**config.mk**
```make
export PLATFORM = asap7
export DESIGN_NAME = philv_mc_controller
export DESIGN_NICKNAME = d
export VERILOG_FILES = /design/src/rtl/philv_mc_controller.sv
export SDC_FILE = /design/constraint.sdc
export NUM_CORES = 1
export LEC_CHECK = 0
export BUFFER_PORTS_ARGS = -buffer_cell BUFx2_ASAP7_75t_R
export CORE_ASPECT_RATIO = 1.2
export CORE_UTILIZATION = 59
export CORNER = BC
export DETAILED_ROUTE_END_ITERATION = 8
export PLACE_DENSITY_LB_ADDON = 0.12
export SLEW_MARGIN = 10
export SYNTH_ARGS = -nofsm -noshare
export SYNTH_HDL_FRONTEND = slang
export SYNTH_SLANG_ARGS = --single-unit
```
**constraint.sdc**
```tcl
# times in ps, capacitances in fF
create_clock -name clk -period 450 [get_ports clk]
set_clock_uncertainty 5 [all_clocks]
set_input_delay 90 -clock clk [delete_from_list [all_inputs] [get_ports clk]]
set_output_delay 90 -clock clk [all_outputs]
set_load 0.5 [all_outputs]
```
**src/rtl/philv_mc_controller.sv**
```systemverilog
// Multi-cycle RV32I control FSM for the philosophy-V datapath.
// Handshaked instruction/data memory with bounded wait, halt/trap states and perf counters.
module philv_mc_controller #(
  parameter int CNT_W       = 32,
  parameter int MEM_TIMEOUT = 16,
  parameter int TMO_W       = 8
) (
  input  logic             clk,
  input  logic             rstb,
  input  logic [6:0]       opcode,
  input  logic             branch_cond,
  input  logic             imem_ready,
  input  logic             dmem_ready,
  output logic             imem_req,
  output logic             dmem_req,
  output logic             dmem_we,
  output logic             ir_wr,
  output logic             pc_wr,
  output logic             pc_src,
  output logic             alu_src_a,
  output logic [1:0]       alu_src_b,
  output logic             alu_override,
  output logic             rf_wr,
  output logic [1:0]       rf_src,
  output logic             halted,
  output logic             trap,
  output logic [CNT_W-1:0] cycle_cnt,
  output logic [CNT_W-1:0] instret
);

  typedef enum logic [2:0] {FETCH, DECODE, EXECUTE, MEM, WB, HALT, TRAP} state_t;

  localparam logic [6:0] OPC_OP     = 7'b0110011;
  localparam logic [6:0] OPC_OPIMM  = 7'b0010011;
  localparam logic [6:0] OPC_LUI    = 7'b0110111;
  localparam logic [6:0] OPC_AUIPC  = 7'b0010111;
  localparam logic [6:0] OPC_LOAD   = 7'b0000011;
  localparam logic [6:0] OPC_STORE  = 7'b0100011;
  localparam logic [6:0] OPC_BRANCH = 7'b1100011;
  localparam logic [6:0] OPC_JAL    = 7'b1101111;
  localparam logic [6:0] OPC_JALR   = 7'b1100111;
  localparam logic [6:0] OPC_SYSTEM = 7'b1110011;

  state_t           r_state;
  logic [6:0]       r_op;
  logic [TMO_W-1:0] r_wait;
  logic [CNT_W-1:0] r_cycle;
  logic [CNT_W-1:0] r_instret;

  state_t     w_next;
  logic       w_retire, w_wait_inc, w_expire;
  logic       w_imem_req, w_dmem_req, w_dmem_we, w_ir_wr, w_pc_wr, w_pc_src;
  logic       w_alu_src_a, w_alu_override, w_rf_wr;
  logic [1:0] w_alu_src_b, w_rf_src;

  assign w_expire = (MEM_TIMEOUT > 0) && (r_wait == TMO_W'(MEM_TIMEOUT - 1));

  always_comb begin
    w_next         = r_state;
    w_retire       = 1'b0;
    w_wait_inc     = 1'b0;
    w_imem_req     = 1'b0;
    w_dmem_req     = 1'b0;
    w_dmem_we      = 1'b0;
    w_ir_wr        = 1'b0;
    w_pc_wr        = 1'b0;
    w_pc_src       = 1'b0;
    w_alu_src_a    = 1'b0;
    w_alu_src_b    = 2'b00;
    w_alu_override = 1'b0;
    w_rf_wr        = 1'b0;
    w_rf_src       = 2'b00;
    case (r_state)
      FETCH: begin
        w_imem_req = 1'b1;
        if (imem_ready) begin
          w_ir_wr        = 1'b1;
          w_pc_wr        = 1'b1;
          w_alu_src_b    = 2'b01;
          w_alu_override = 1'b1;
          w_next         = DECODE;
        end else if (w_expire) begin
          w_next = TRAP;
        end else begin
          w_wait_inc = 1'b1;
        end
      end
      DECODE: begin
        w_alu_src_b    = 2'b10;
        w_alu_override = 1'b1;
        w_next         = EXECUTE;
      end
      EXECUTE: begin
        case (r_op)
          OPC_OP: begin
            w_alu_src_a = 1'b1;
            w_next      = WB;
          end
          OPC_OPIMM: begin
            w_alu_src_a = 1'b1;
            w_alu_src_b = 2'b10;
            w_next      = WB;
          end
          OPC_LUI, OPC_AUIPC: begin
            w_alu_src_b    = 2'b10;
            w_alu_override = 1'b1;
            w_next         = WB;
          end
          OPC_LOAD, OPC_STORE: begin
            w_alu_src_a    = 1'b1;
            w_alu_src_b    = 2'b10;
            w_alu_override = 1'b1;
            w_next         = MEM;
          end
          OPC_BRANCH: begin
            w_alu_src_a = 1'b1;
            w_pc_wr     = branch_cond;
            w_pc_src    = branch_cond;
            w_retire    = 1'b1;
            w_next      = FETCH;
          end
          OPC_JAL: begin
            w_pc_wr  = 1'b1;
            w_pc_src = 1'b1;
            w_rf_wr  = 1'b1;
            w_rf_src = 2'b10;
            w_retire = 1'b1;
            w_next   = FETCH;
          end
          OPC_JALR: begin
            w_alu_src_a    = 1'b1;
            w_alu_src_b    = 2'b10;
            w_alu_override = 1'b1;
            w_pc_wr        = 1'b1;
            w_rf_wr        = 1'b1;
            w_rf_src       = 2'b10;
            w_retire       = 1'b1;
            w_next         = FETCH;
          end
          OPC_SYSTEM: w_next = HALT;
          default:    w_next = TRAP;
        endcase
      end
      MEM: begin
        w_dmem_req = 1'b1;
        w_dmem_we  = (r_op == OPC_STORE);
        if (dmem_ready) begin
          if (r_op == OPC_STORE) begin
            w_retire = 1'b1;
            w_next   = FETCH;
          end else begin
            w_next = WB;
          end
        end else if (w_expire) begin
          w_next = TRAP;
        end else begin
          w_wait_inc = 1'b1;
        end
      end
      WB: begin
        w_rf_wr  = 1'b1;
        w_rf_src = (r_op == OPC_LOAD) ? 2'b00 : 2'b01;
        w_retire = 1'b1;
        w_next   = FETCH;
      end
      default: w_next = r_state;
    endcase
  end

  // Wait counter is zero outside waiting cycles, so entry into FETCH/MEM always starts from 0.
  always_ff @(posedge clk) begin
    if (!rstb) begin
      r_state   <= FETCH;
      r_op      <= '0;
      r_wait    <= '0;
      r_cycle   <= '0;
      r_instret <= '0;
    end else begin
      r_state <= w_next;
      r_wait  <= w_wait_inc ? r_wait + 1'b1 : '0;
      if (w_ir_wr)
        r_op <= opcode;
      if (r_state != HALT && r_state != TRAP)
        r_cycle <= r_cycle + 1'b1;
      if (w_retire)
        r_instret <= r_instret + 1'b1;
    end
  end

  assign imem_req     = rstb & w_imem_req;
  assign dmem_req     = rstb & w_dmem_req;
  assign dmem_we      = rstb & w_dmem_we;
  assign ir_wr        = rstb & w_ir_wr;
  assign pc_wr        = rstb & w_pc_wr;
  assign pc_src       = rstb & w_pc_src;
  assign alu_src_a    = rstb & w_alu_src_a;
  assign alu_src_b    = rstb ? w_alu_src_b : '0;
  assign alu_override = rstb & w_alu_override;
  assign rf_wr        = rstb & w_rf_wr;
  assign rf_src       = rstb ? w_rf_src : '0;
  assign halted       = (r_state == HALT);
  assign trap         = (r_state == TRAP);
  assign cycle_cnt    = r_cycle;
  assign instret      = r_instret;

endmodule

```
==> impl_metrics.json, run 1 <==
{
  "ys_warn_count": 1,
  "grt_pass1_vias": 4298,
  "max_freq_ghz": 2.687,
  "setup_viol": 0,
  "use_m2": 0.1913,
  "worst_pin_slew_ps": 108.4,
  "criticalPathCategory": "reg -> out",
  "cp_max_fo": 13,
  "crit_family": "buffers and inverters",
  "synth-xor-area-share": 0.06861,
  "row_count": 41,
  "synth.top_cell.area_share": 0.3763,
  "finalSetupTns_ps": 0,
  "rsz0062_at_grt": "no",
  "grt_max_degree": 43,
  "synth-compound-area-share": 0.1615,
  "critical-path-slowest-cell": "DFFHQNx1",
  "diodes": 0,
  "ir_drop_mv": 3.322,
  "drv_slew": 0,
  "wire_per_inst_um": 1.676,
  "min_path_type": "reg -> reg",
  "grt_pass1_wl_um": 1886,
  "ys_seq_area_frac": 0.3763,
  "gp_congestion": 0.5595,
  "hold_slack_ps": 37.69,
  "synth_comb_area_leader": "simple AND/OR/NAND/NOR gates",
  "postCtsResizedCells": 0,
  "reg2reg_setup_slack_ps": 153,
  "die_y_um": 13.37,
  "drtIter0Drc": 149,
  "avgSynthCellArea_sq_um": 0.1236,
  "p_sw_frac": 0.2683,
  "leakagePower_nw": 47.39,
  "crit_chain": "INVx1 > OR4x1 > INVx1 > OA21x2 > BUFx2",
  "worst-path-stages": 5,
  "synth_commonest_cells": "INVx1 (85), DFFHQNx1 (82), AND3x1 (45), AND2x2 (37)",
  "synth-simple-area-share": 0.3040,
  "clk_path_buf_depth": 2,
  "combPwrFrac": 0.164,
  "final_core_util": 0.6964,
  "dp_hpwl_um": 855.5,
  "die_area_sq_um": 153.4,
  "via_count": 4580,
  "path_common_cell": "INVx1",
  "fin_cells": 679,
  "slew_headroom": 0.6612,
  "drc_errors": 0,
  "power.density_mw_per_mm2": 8102,
  "crit_buf_inv": 3,
  "synth_most_common_cell": "INVx1",
  "grt.total_usage": 0.09104,
  "ys.flop_type": "DFFHQNx1",
  "die_w_um": 11.47,
  "postSynthCellCount": 514,
  "required_ps": 355,
  "syn2layout_area_growth_pct": 14.00,
  "htreeDepth": 3,
  "ys_top_cells_by_area": "DFFHQNx1 (38%), AND3x1 (6.2%), INVx1 (5.9%)",
  "period_minus_slack_ps": 372.2,
  "port_buffers": 90,
  "maxCapViolations": 0,
  "power.switching_mw": 0.1575,
  "drive_gt1_frac": 0.4020,
  "ys_async_sr_fraction": 0,
  "cts_hold_buf": 0,
  "synth_nets": 526,
  "cts_root_buf": "BUFx4",
  "cp_slowest_stage_delay_ps": 67,
  "synthAdderAreaFrac": 0,
  "clock_sinks": 82,
  "m3_usage": 0.1885,
  "p_clk_frac": 0.313,
  "routed_via_density": 6.745,
  "synth_area_sq_um": 63.54,
  "start_kind": "flop",
  "min_path_cells": 1,
  "postCtsSetupBuffers": 0,
  "ys_types": 40,
  "grt_busiest_layer": "M2",
  "worst-r2r-cell-count": 6,
  "core_sq_um": 104.0,
  "finalHoldViolCount": 0,
  "final_nets": 605,
  "cts_tree": "built",
  "final_antenna_net_count": 0,
  "place_inst": 664,
  "pin_count": 91,
  "ys_ff_latch": 82,
  "clock_latency_ps": 48,
  "drtPass1Iterations": 2,
  "overflow": 0,
  "yosysTopAreaCell": "DFFHQNx1",
  "seq_power_share": 0.523,
  "status": "finished, final reports clean",
  "use_m4": 0.03447,
  "initial_core_util": 0.6109,
  "p_int_mw": 0.4294,
  "arrival_ps": 277,
  "drt-total-wl_um": 1138,
  "post-route-period-util": 0.8271,
  "endpoint_kind": "output port",
  "numCtsBuffers": 9,
  "clk_pin_slew_ps": 18
}
kinds of logic after synthesis:
| group | count (synthesis) |
|---|---|
| AND/OR/NAND/NOR | 207 |
| buffers and inverters | 108 |
| AO/OA/AOI/OAI | 90 |
| flip-flops | 82 |
| XOR/XNOR | 27 |
final timing paths:
| check | endpoint | start |
|---|---|---|
| worst min-delay path | cycle_cnt[26] | cycle_cnt[26] |
| worst max-delay path | alu_override | r_state[2] |
| worst max register to register | cycle_cnt[30] | r_state[2] |
| worst min register to register | cycle_cnt[26] | cycle_cnt[26] |
power by group through the flow:
stage / Clock [mW] / Sequential (mW) / Combinational (mW)
floorplan: 0 / 0.311 / 0.0889
global placement: 0 / 0.317 / 0.0952
detailed placement: 0 / 0.318 / 0.0957
CTS: 0.186 / 0.307 / 0.0959
global route: 0.193 / 0.308 / 0.100
finish: 0.184 / 0.307 / 0.0961
registers in the layout (all words and copies together), names as in the netlist:
register   count
cycle_cnt     32
instret       32
r_op           7
r_state        3
r_wait         8
layout make-up:
type | count | area [sq um]
Fill cell | 623 | 31.58
Timing Repair Buffer | 91 | 6.707
Tap cell | 82 | 2.391
Inverter | 85 | 3.718
Multi-Input combinational cell | 324 | 33.94
Clock buffer | 14 | 1.691
Sequential cell | 82 | 23.91
Clock inverter | 1 | 0.07290
routing by layer:
layer,part of all wire,wire length (um),vias up
M2,0.38,430,2406
M4,0.080,91,57
M1,-,-,1876
M5,0.035,40,0
M3,0.51,575,241
M7,0,0,-
M6,0,0,0
layout by cell type, fill, tap and decap left out, types with 14 or more instances in the layout:
cell      count
NAND2x1      22
OR3x1        29
NOR2x1       17
BUFx2        93
DFFHQNx1     82
OR2x2        15
AO21x1       18
AND2x2       37
XNOR2x2      21
INVx1        85
OAI21x1      19
OA211x2      29
AND3x1       45
OR4x1        14
metrics by stage:
stage	setup slack [ps]	power [mW]	area, sq um
2_1_floorplan	175.7	0.4001	63.54
3_3_place_gp	134.3	0.4125	70.67
3_5_place_dp	132.6	0.4132	70.67
4_1_cts	79.68	0.5886	72.43
5_1_grt	65.94	0.6013	72.43
6_report	77.81	0.5869	72.43
(Power assumes the default switching activity.)
==> run 2: changes to the inputs <==
--- a/config.mk
+++ b/config.mk
@@ -5,9 +5,10 @@
 export SDC_FILE = /design/constraint.sdc
 export NUM_CORES = 1
 export LEC_CHECK = 0
+export ABC_AREA = 1
 export BUFFER_PORTS_ARGS = -buffer_cell BUFx2_ASAP7_75t_R
 export CORE_ASPECT_RATIO = 1.2
-export CORE_UTILIZATION = 59
+export CORE_UTILIZATION = 52
 export CORNER = BC
 export DETAILED_ROUTE_END_ITERATION = 8
 export PLACE_DENSITY_LB_ADDON = 0.12
==> constraint.sdc (replaced) <==
# times in ps, capacitances in fF
create_clock -name clk -period 330 [get_ports clk]
set_clock_uncertainty 5 [all_clocks]
set_input_delay 66 -clock clk [delete_from_list [all_inputs] [get_ports clk]]
set_output_delay 66 -clock clk [all_outputs]
set_load 0.5 [all_outputs]
==> impl_metrics.json, run 2 <==
{
  "finalSetupTns_ps": 0,
  "synth_most_common_cell": "INVx1",
  "die_area_sq_um": 188.0,
  "p_sw_frac": 0.3145,
  "drc_errors": 0,
  "grt_pass1_vias": 5077,
  "maxCapViolations": 0,
  "row_count": 47,
  "die_y_um": 14.82,
  "holdPathEnd": "r_op[0]",
  "synth.top_cell.area_share": 0.3355,
  "drive_gt1_frac": 0.3016,
  "overflow": 0,
  "wire_per_inst_um": 1.679,
  "drtIter0Drc": 49,
  "final_core_util": 0.6057,
  "port_buffers": 90,
  "criticalPathCategory": "reg -> out",
  "cts_root_buf": "BUFx4",
  "ys_async_sr_fraction": 0,
  "clk_path_buf_depth": 2,
  "max_freq_ghz": 3.178,
  "final_antenna_net_count": 0,
  "hp-start": "opcode[0]",
  "clock_sinks": 82,
  "rsz0062_at_grt": "no",
  "ys_seq_area_frac": 0.3355,
  "post-route-period-util": 0.9536,
  "numCtsBuffers": 9,
  "drt-total-wl_um": 1338,
  "p_clk_frac": 0.310,
  "grt_max_degree": 33,
  "synth_nets": 620,
  "clock_latency_ps": 48,
  "postSynthCellCount": 608,
  "power.switching_mw": 0.3088,
  "min_path_type": "in -> reg",
  "arrival_ps": 244,
  "syn2layout_area_growth_pct": 14.73,
  "initial_core_util": 0.5279,
  "setup_viol": 0,
  "via_count": 5204,
  "postCtsResizedCells": 0,
  "drtPass1Iterations": 2,
  "start_kind": "flop",
  "postCtsSetupBuffers": 0,
  "pin_count": 91,
  "grt.total_usage": 0.08662,
  "ys_ff_latch": 82,
  "synth_area_sq_um": 71.27,
  "cts_hold_buf": 0,
  "cts_tree": "built",
  "worst-r2r-cell-count": 8,
  "most-common-layout-cells": "INVx1 (106), BUFx2 (90), DFFHQNx1 (82)",
  "endpoint_kind": "output port",
  "diodes": 0,
  "ys_types": 33,
  "htreeDepth": 3,
  "yosysTopAreaCell": "DFFHQNx1",
  "p_int_mw": 0.6732,
  "routed_via_density": 6.529,
  "clk_pin_slew_ps": 20,
  "power.density_mw_per_mm2": 12010,
  "ys.flop_type": "DFFHQNx1",
  "seq_power_share": 0.449,
  "cp_max_fo": 7,
  "dp_hpwl_um": 1057,
  "ys_warn_count": 1,
  "final_nets": 710,
  "leakagePower_nw": 49.61,
  "fillCellCount": 744,
  "min_path_cells": 3,
  "combPwrFrac": 0.241,
  "reg2reg_from": "r_op[4]",
  "die_w_um": 12.69,
  "worst_pin_slew_ps": 110.9,
  "period_minus_slack_ps": 314.7,
  "status": "finished, final reports clean",
  "final_common_cell": "INVx1",
  "core_sq_um": 135.0,
  "ir_drop_mv": 5.119,
  "slew_headroom": 0.6533,
  "drv_slew": 0,
  "synth_commonest_cells": "INVx1 (106), DFFHQNx1 (82), NOR2x1 (75), NAND2x1 (61), OA21x2 (42)",
  "reg2reg_setup_slack_ps": 59,
  "r2r-end": "instret[10]",
  "grt_pass1_wl_um": 2188,
  "finalHoldViolCount": 0,
  "gp_congestion": 0.5303,
  "required_ps": 259,
  "avgSynthCellArea_sq_um": 0.1172,
  "ys_top_cells_by_area": "DFFHQNx1 (34%), NOR2x1 (9.2%), NAND2x1 (7.5%)"
}
## run 2: cell type report
class | count | area, sq um | area share
well taps | 94 | 2.741 | 0.03352
inverters | 113 | 5.103 | 0.06241
clock buffers | 12 | 1.910 | 0.02336
repair buffers | 94 | 6.969 | 0.08524
flip-flops and latches | 82 | 23.91 | 0.2924
multi-input cells | 398 | 40.81 | 0.4991
clock inverters | 4 | 0.3208 | 0.003923
## run 2: how the worst max path moves through the flow
stage | from | end | slack, ps | cells past startpoint
final | r_op[0] | alu_override | 15 | 8
after CTS | r_op[0] | alu_src_b[1] | 14 | 8
after global placement | r_op[4] | instret[18] | 60 | 8
after detailed placement | r_op[4] | instret[18] | 58 | 8
after floorplan | r_op[0] | alu_override | 91 | 7
after global routing | r_op[0] | alu_src_b[1] | 4 | 8
## run 2: cells by family after synthesis
logic type	share of synthesized area
AO/OA/AOI/OAI	0.2083
XOR/XNOR	0.01125
flip-flops	0.3355
AND/OR/NAND/NOR	0.3531
buffers and inverters	0.09186
## run 2: power by group through the flow
stage | clock (mW) | sequential, mW | combinational (mW)
final | 0.304 | 0.441 | 0.237
after global routing | 0.318 | 0.443 | 0.250
after CTS | 0.306 | 0.441 | 0.238
after detailed placement | 0 | 0.456 | 0.237
after global placement | 0 | 0.455 | 0.236
after floorplan | 0 | 0.448 | 0.214
## run 2: layer usage
metal | wire (um) | vias to the layer above | share of wire | GRT usage
M7 | 0 | - | 0 | 0
M6 | 0 | 0 | 0 | 0
M5 | 50 | 0 | 0.037 | 0.03175
M4 | 98 | 62 | 0.073 | 0.02638
M3 | 683 | 244 | 0.51 | 0.1857
M2 | 504 | 2772 | 0.38 | 0.1753
M1 | - | 2126 | - | -
## run 2: critical path, stage by stage (launching register included)
cell and delay [ps]:
DFFHQNx1 45, NOR2x1 16, NAND2x1 31, NOR2x1 20, NAND2x1 19, OAI21x1 13, OA21x2 20, OA21x2 17
BUFx2 13
## run 2: per-stage QoR
step	area [sq um]	hold WS [ps]	cells	worst slack, ps	power (mW)
finish	81.76	25.05	797	15.33	0.9821
global placement	79.53	31.31	781	60.27	0.6909
CTS	81.76	23.51	797	14.38	0.9854
detailed placement	79.53	32.55	781	57.72	0.6931
floorplan	71.27	30.56	608	91.20	0.6625
global route	81.76	22.78	797	4.133	1.010
==> run 3: changes to the inputs <==
--- a/config.mk
+++ b/config.mk
@@ -8,7 +8,7 @@
 export ABC_AREA = 1
 export BUFFER_PORTS_ARGS = -buffer_cell BUFx2_ASAP7_75t_R
 export CORE_ASPECT_RATIO = 1.2
-export CORE_UTILIZATION = 52
+export CORE_UTILIZATION = 45
 export CORNER = BC
 export DETAILED_ROUTE_END_ITERATION = 8
 export PLACE_DENSITY_LB_ADDON = 0.12
==> impl_metrics.json, run 3 (synthesis results as in run 2) <==
{
  "grt.total_usage": 0.08128,
  "via_count": 5093,
  "power.switching_mw": 0.3085,
  "finalSetupTns_ps": 0,
  "worst_pin_slew_ps": 111.5,
  "setup_viol": 0,
  "layout_setup_ws_ps": 22.64,
  "endpoint_kind": "output port",
  "holdPathEnd": "r_op[0]",
  "core_sq_um": 154.5,
  "start_kind": "flop",
  "row_count": 50,
  "r2r-end": "instret[10]",
  "final_core_util": 0.5302,
  "power.density_mw_per_mm2": 11600,
  "criticalPathCategory": "reg -> out",
  "place_ws_ps": 56.65,
  "most-common-layout-cells": "INVx1 (106), BUFx2 (90), DFFHQNx1 (82)",
  "ir_drop_mv": 2.565,
  "status": "finished, final reports clean",
  "clock_sinks": 82,
  "clock_latency_ps": 49,
  "hold_slack_ps": 24.59,
  "p_int_mw": 0.6418,
  "overflow": 0,
  "combPwrFrac": 0.251,
  "drv_slew": 0,
  "post-route-period-util": 0.9314,
  "gp_congestion": 0.5308,
  "hp-start": "opcode[0]",
  "htreeDepth": 3,
  "period_minus_slack_ps": 307.4,
  "rsz0062_at_grt": "no",
  "dp_hpwl_um": 1087,
  "cts_tree": "built",
  "reg2reg_setup_slack_ps": 58,
  "p_clk_frac": 0.285,
  "grt_pass1_wl_um": 2259,
  "drt-total-wl_um": 1356,
  "die_y_um": 15.79,
  "die_w_um": 13.49,
  "required_ps": 259,
  "drtIter0Drc": 57,
  "port_buffers": 90,
  "cts_hold_buf": 0,
  "cp_max_fo": 7,
  "clk_path_buf_depth": 2,
  "leakagePower_nw": 49.35,
  "numCtsBuffers": 9,
  "drive_gt1_frac": 0.3040,
  "final_nets": 711,
  "cts_root_buf": "BUFx4",
  "postCtsResizedCells": 0,
  "slew_headroom": 0.6515,
  "pin_count": 91,
  "p_sw_frac": 0.3246,
  "grt_pass1_vias": 5126,
  "drtPass1Iterations": 3,
  "fillCellCount": 905,
  "maxCapViolations": 0,
  "postCtsSetupBuffers": 0,
  "syn2layout_area_growth_pct": 14.98,
  "arrival_ps": 236,
  "routed_via_density": 6.335,
  "worst-r2r-cell-count": 8,
  "max_freq_ghz": 3.254,
  "finalHoldViolCount": 0,
  "min_path_type": "in -> reg",
  "initial_core_util": 0.4611,
  "reg2reg_from": "r_op[4]",
  "final_antenna_net_count": 0,
  "min_path_cells": 3,
  "die_area_sq_um": 212.9,
  "seq_power_share": 0.464,
  "drc_errors": 0,
  "wire_per_inst_um": 1.687,
  "diodes": 0,
  "clk_pin_slew_ps": 19,
  "final_common_cell": "INVx1",
  "power_mw": 0.9504,
  "grt_max_degree": 26
}
-- run 3: cell count changes in the layout (fill, tap and decap cells not counted), sizes merged --
cell / delta
BUF: +2
INV: -2
CKINVDC: +1
-- run 3: per-layer routing --
metal / global-route usage / vias to the layer above / routed length, um
M7: 0 / - / 0
M6: 0 / 0 / 0
M1: - / 2128 / -
M2: 0.1670 / 2689 / 519
M4: 0.02714 / 63 / 94
M5: 0.02873 / 0 / 56
M3: 0.1723 / 213 / 685
-- run 3: power groups by stage --
stage	Clock, mW	Sequential [mW]	Combinational [mW]
global route	0.286	0.443	0.251
detailed placement	0	0.457	0.238
floorplan	0	0.448	0.214
finish	0.271	0.441	0.239
CTS	0.276	0.441	0.239
global placement	0	0.456	0.237
-- run 3: worst max-delay path, stage by stage, from the launching register on --
cell	delay, ps
DFFHQNx1	44
NOR2x1	18
NAND2x2	23
NOR2x1	18
NAND2x1	19
OAI21x1	14
OA21x2	20
OA21x2	17
BUFx2	13
-- run 3: through the flow --
stage | instance area, sq um | cells
floorplan | 71.27 | 608
global placement | 79.74 | 788
detailed placement | 79.74 | 788
CTS | 81.88 | 804
global route | 81.94 | 804
finish | 81.94 | 804
-- run 3: cell type report --
cell class              instances  area (sq um)  area share
multi-input cells             398         40.87      0.4988
repair buffers                 95         6.998     0.08541
well taps                     100         2.916     0.03559
clock buffers                  13         1.618     0.01975
flip-flops and latches         82         23.91      0.2918
clock inverters                 3        0.5249    0.006406
inverters                     113         5.103     0.06228
-- run 3: worst max-delay path by stage --
stage	startpoint	endpoint	slack (ps)
2_1_floorplan	r_op[0]	alu_override	91
3_3_place_gp	r_op[4]	instret[18]	59
3_5_place_dp	r_op[4]	instret[18]	57
4_1_cts	r_op[0]	alu_src_b[1]	10
5_1_grt	r_op[0]	alu_src_b[1]	12
6_report	r_op[0]	alu_src_b[1]	23
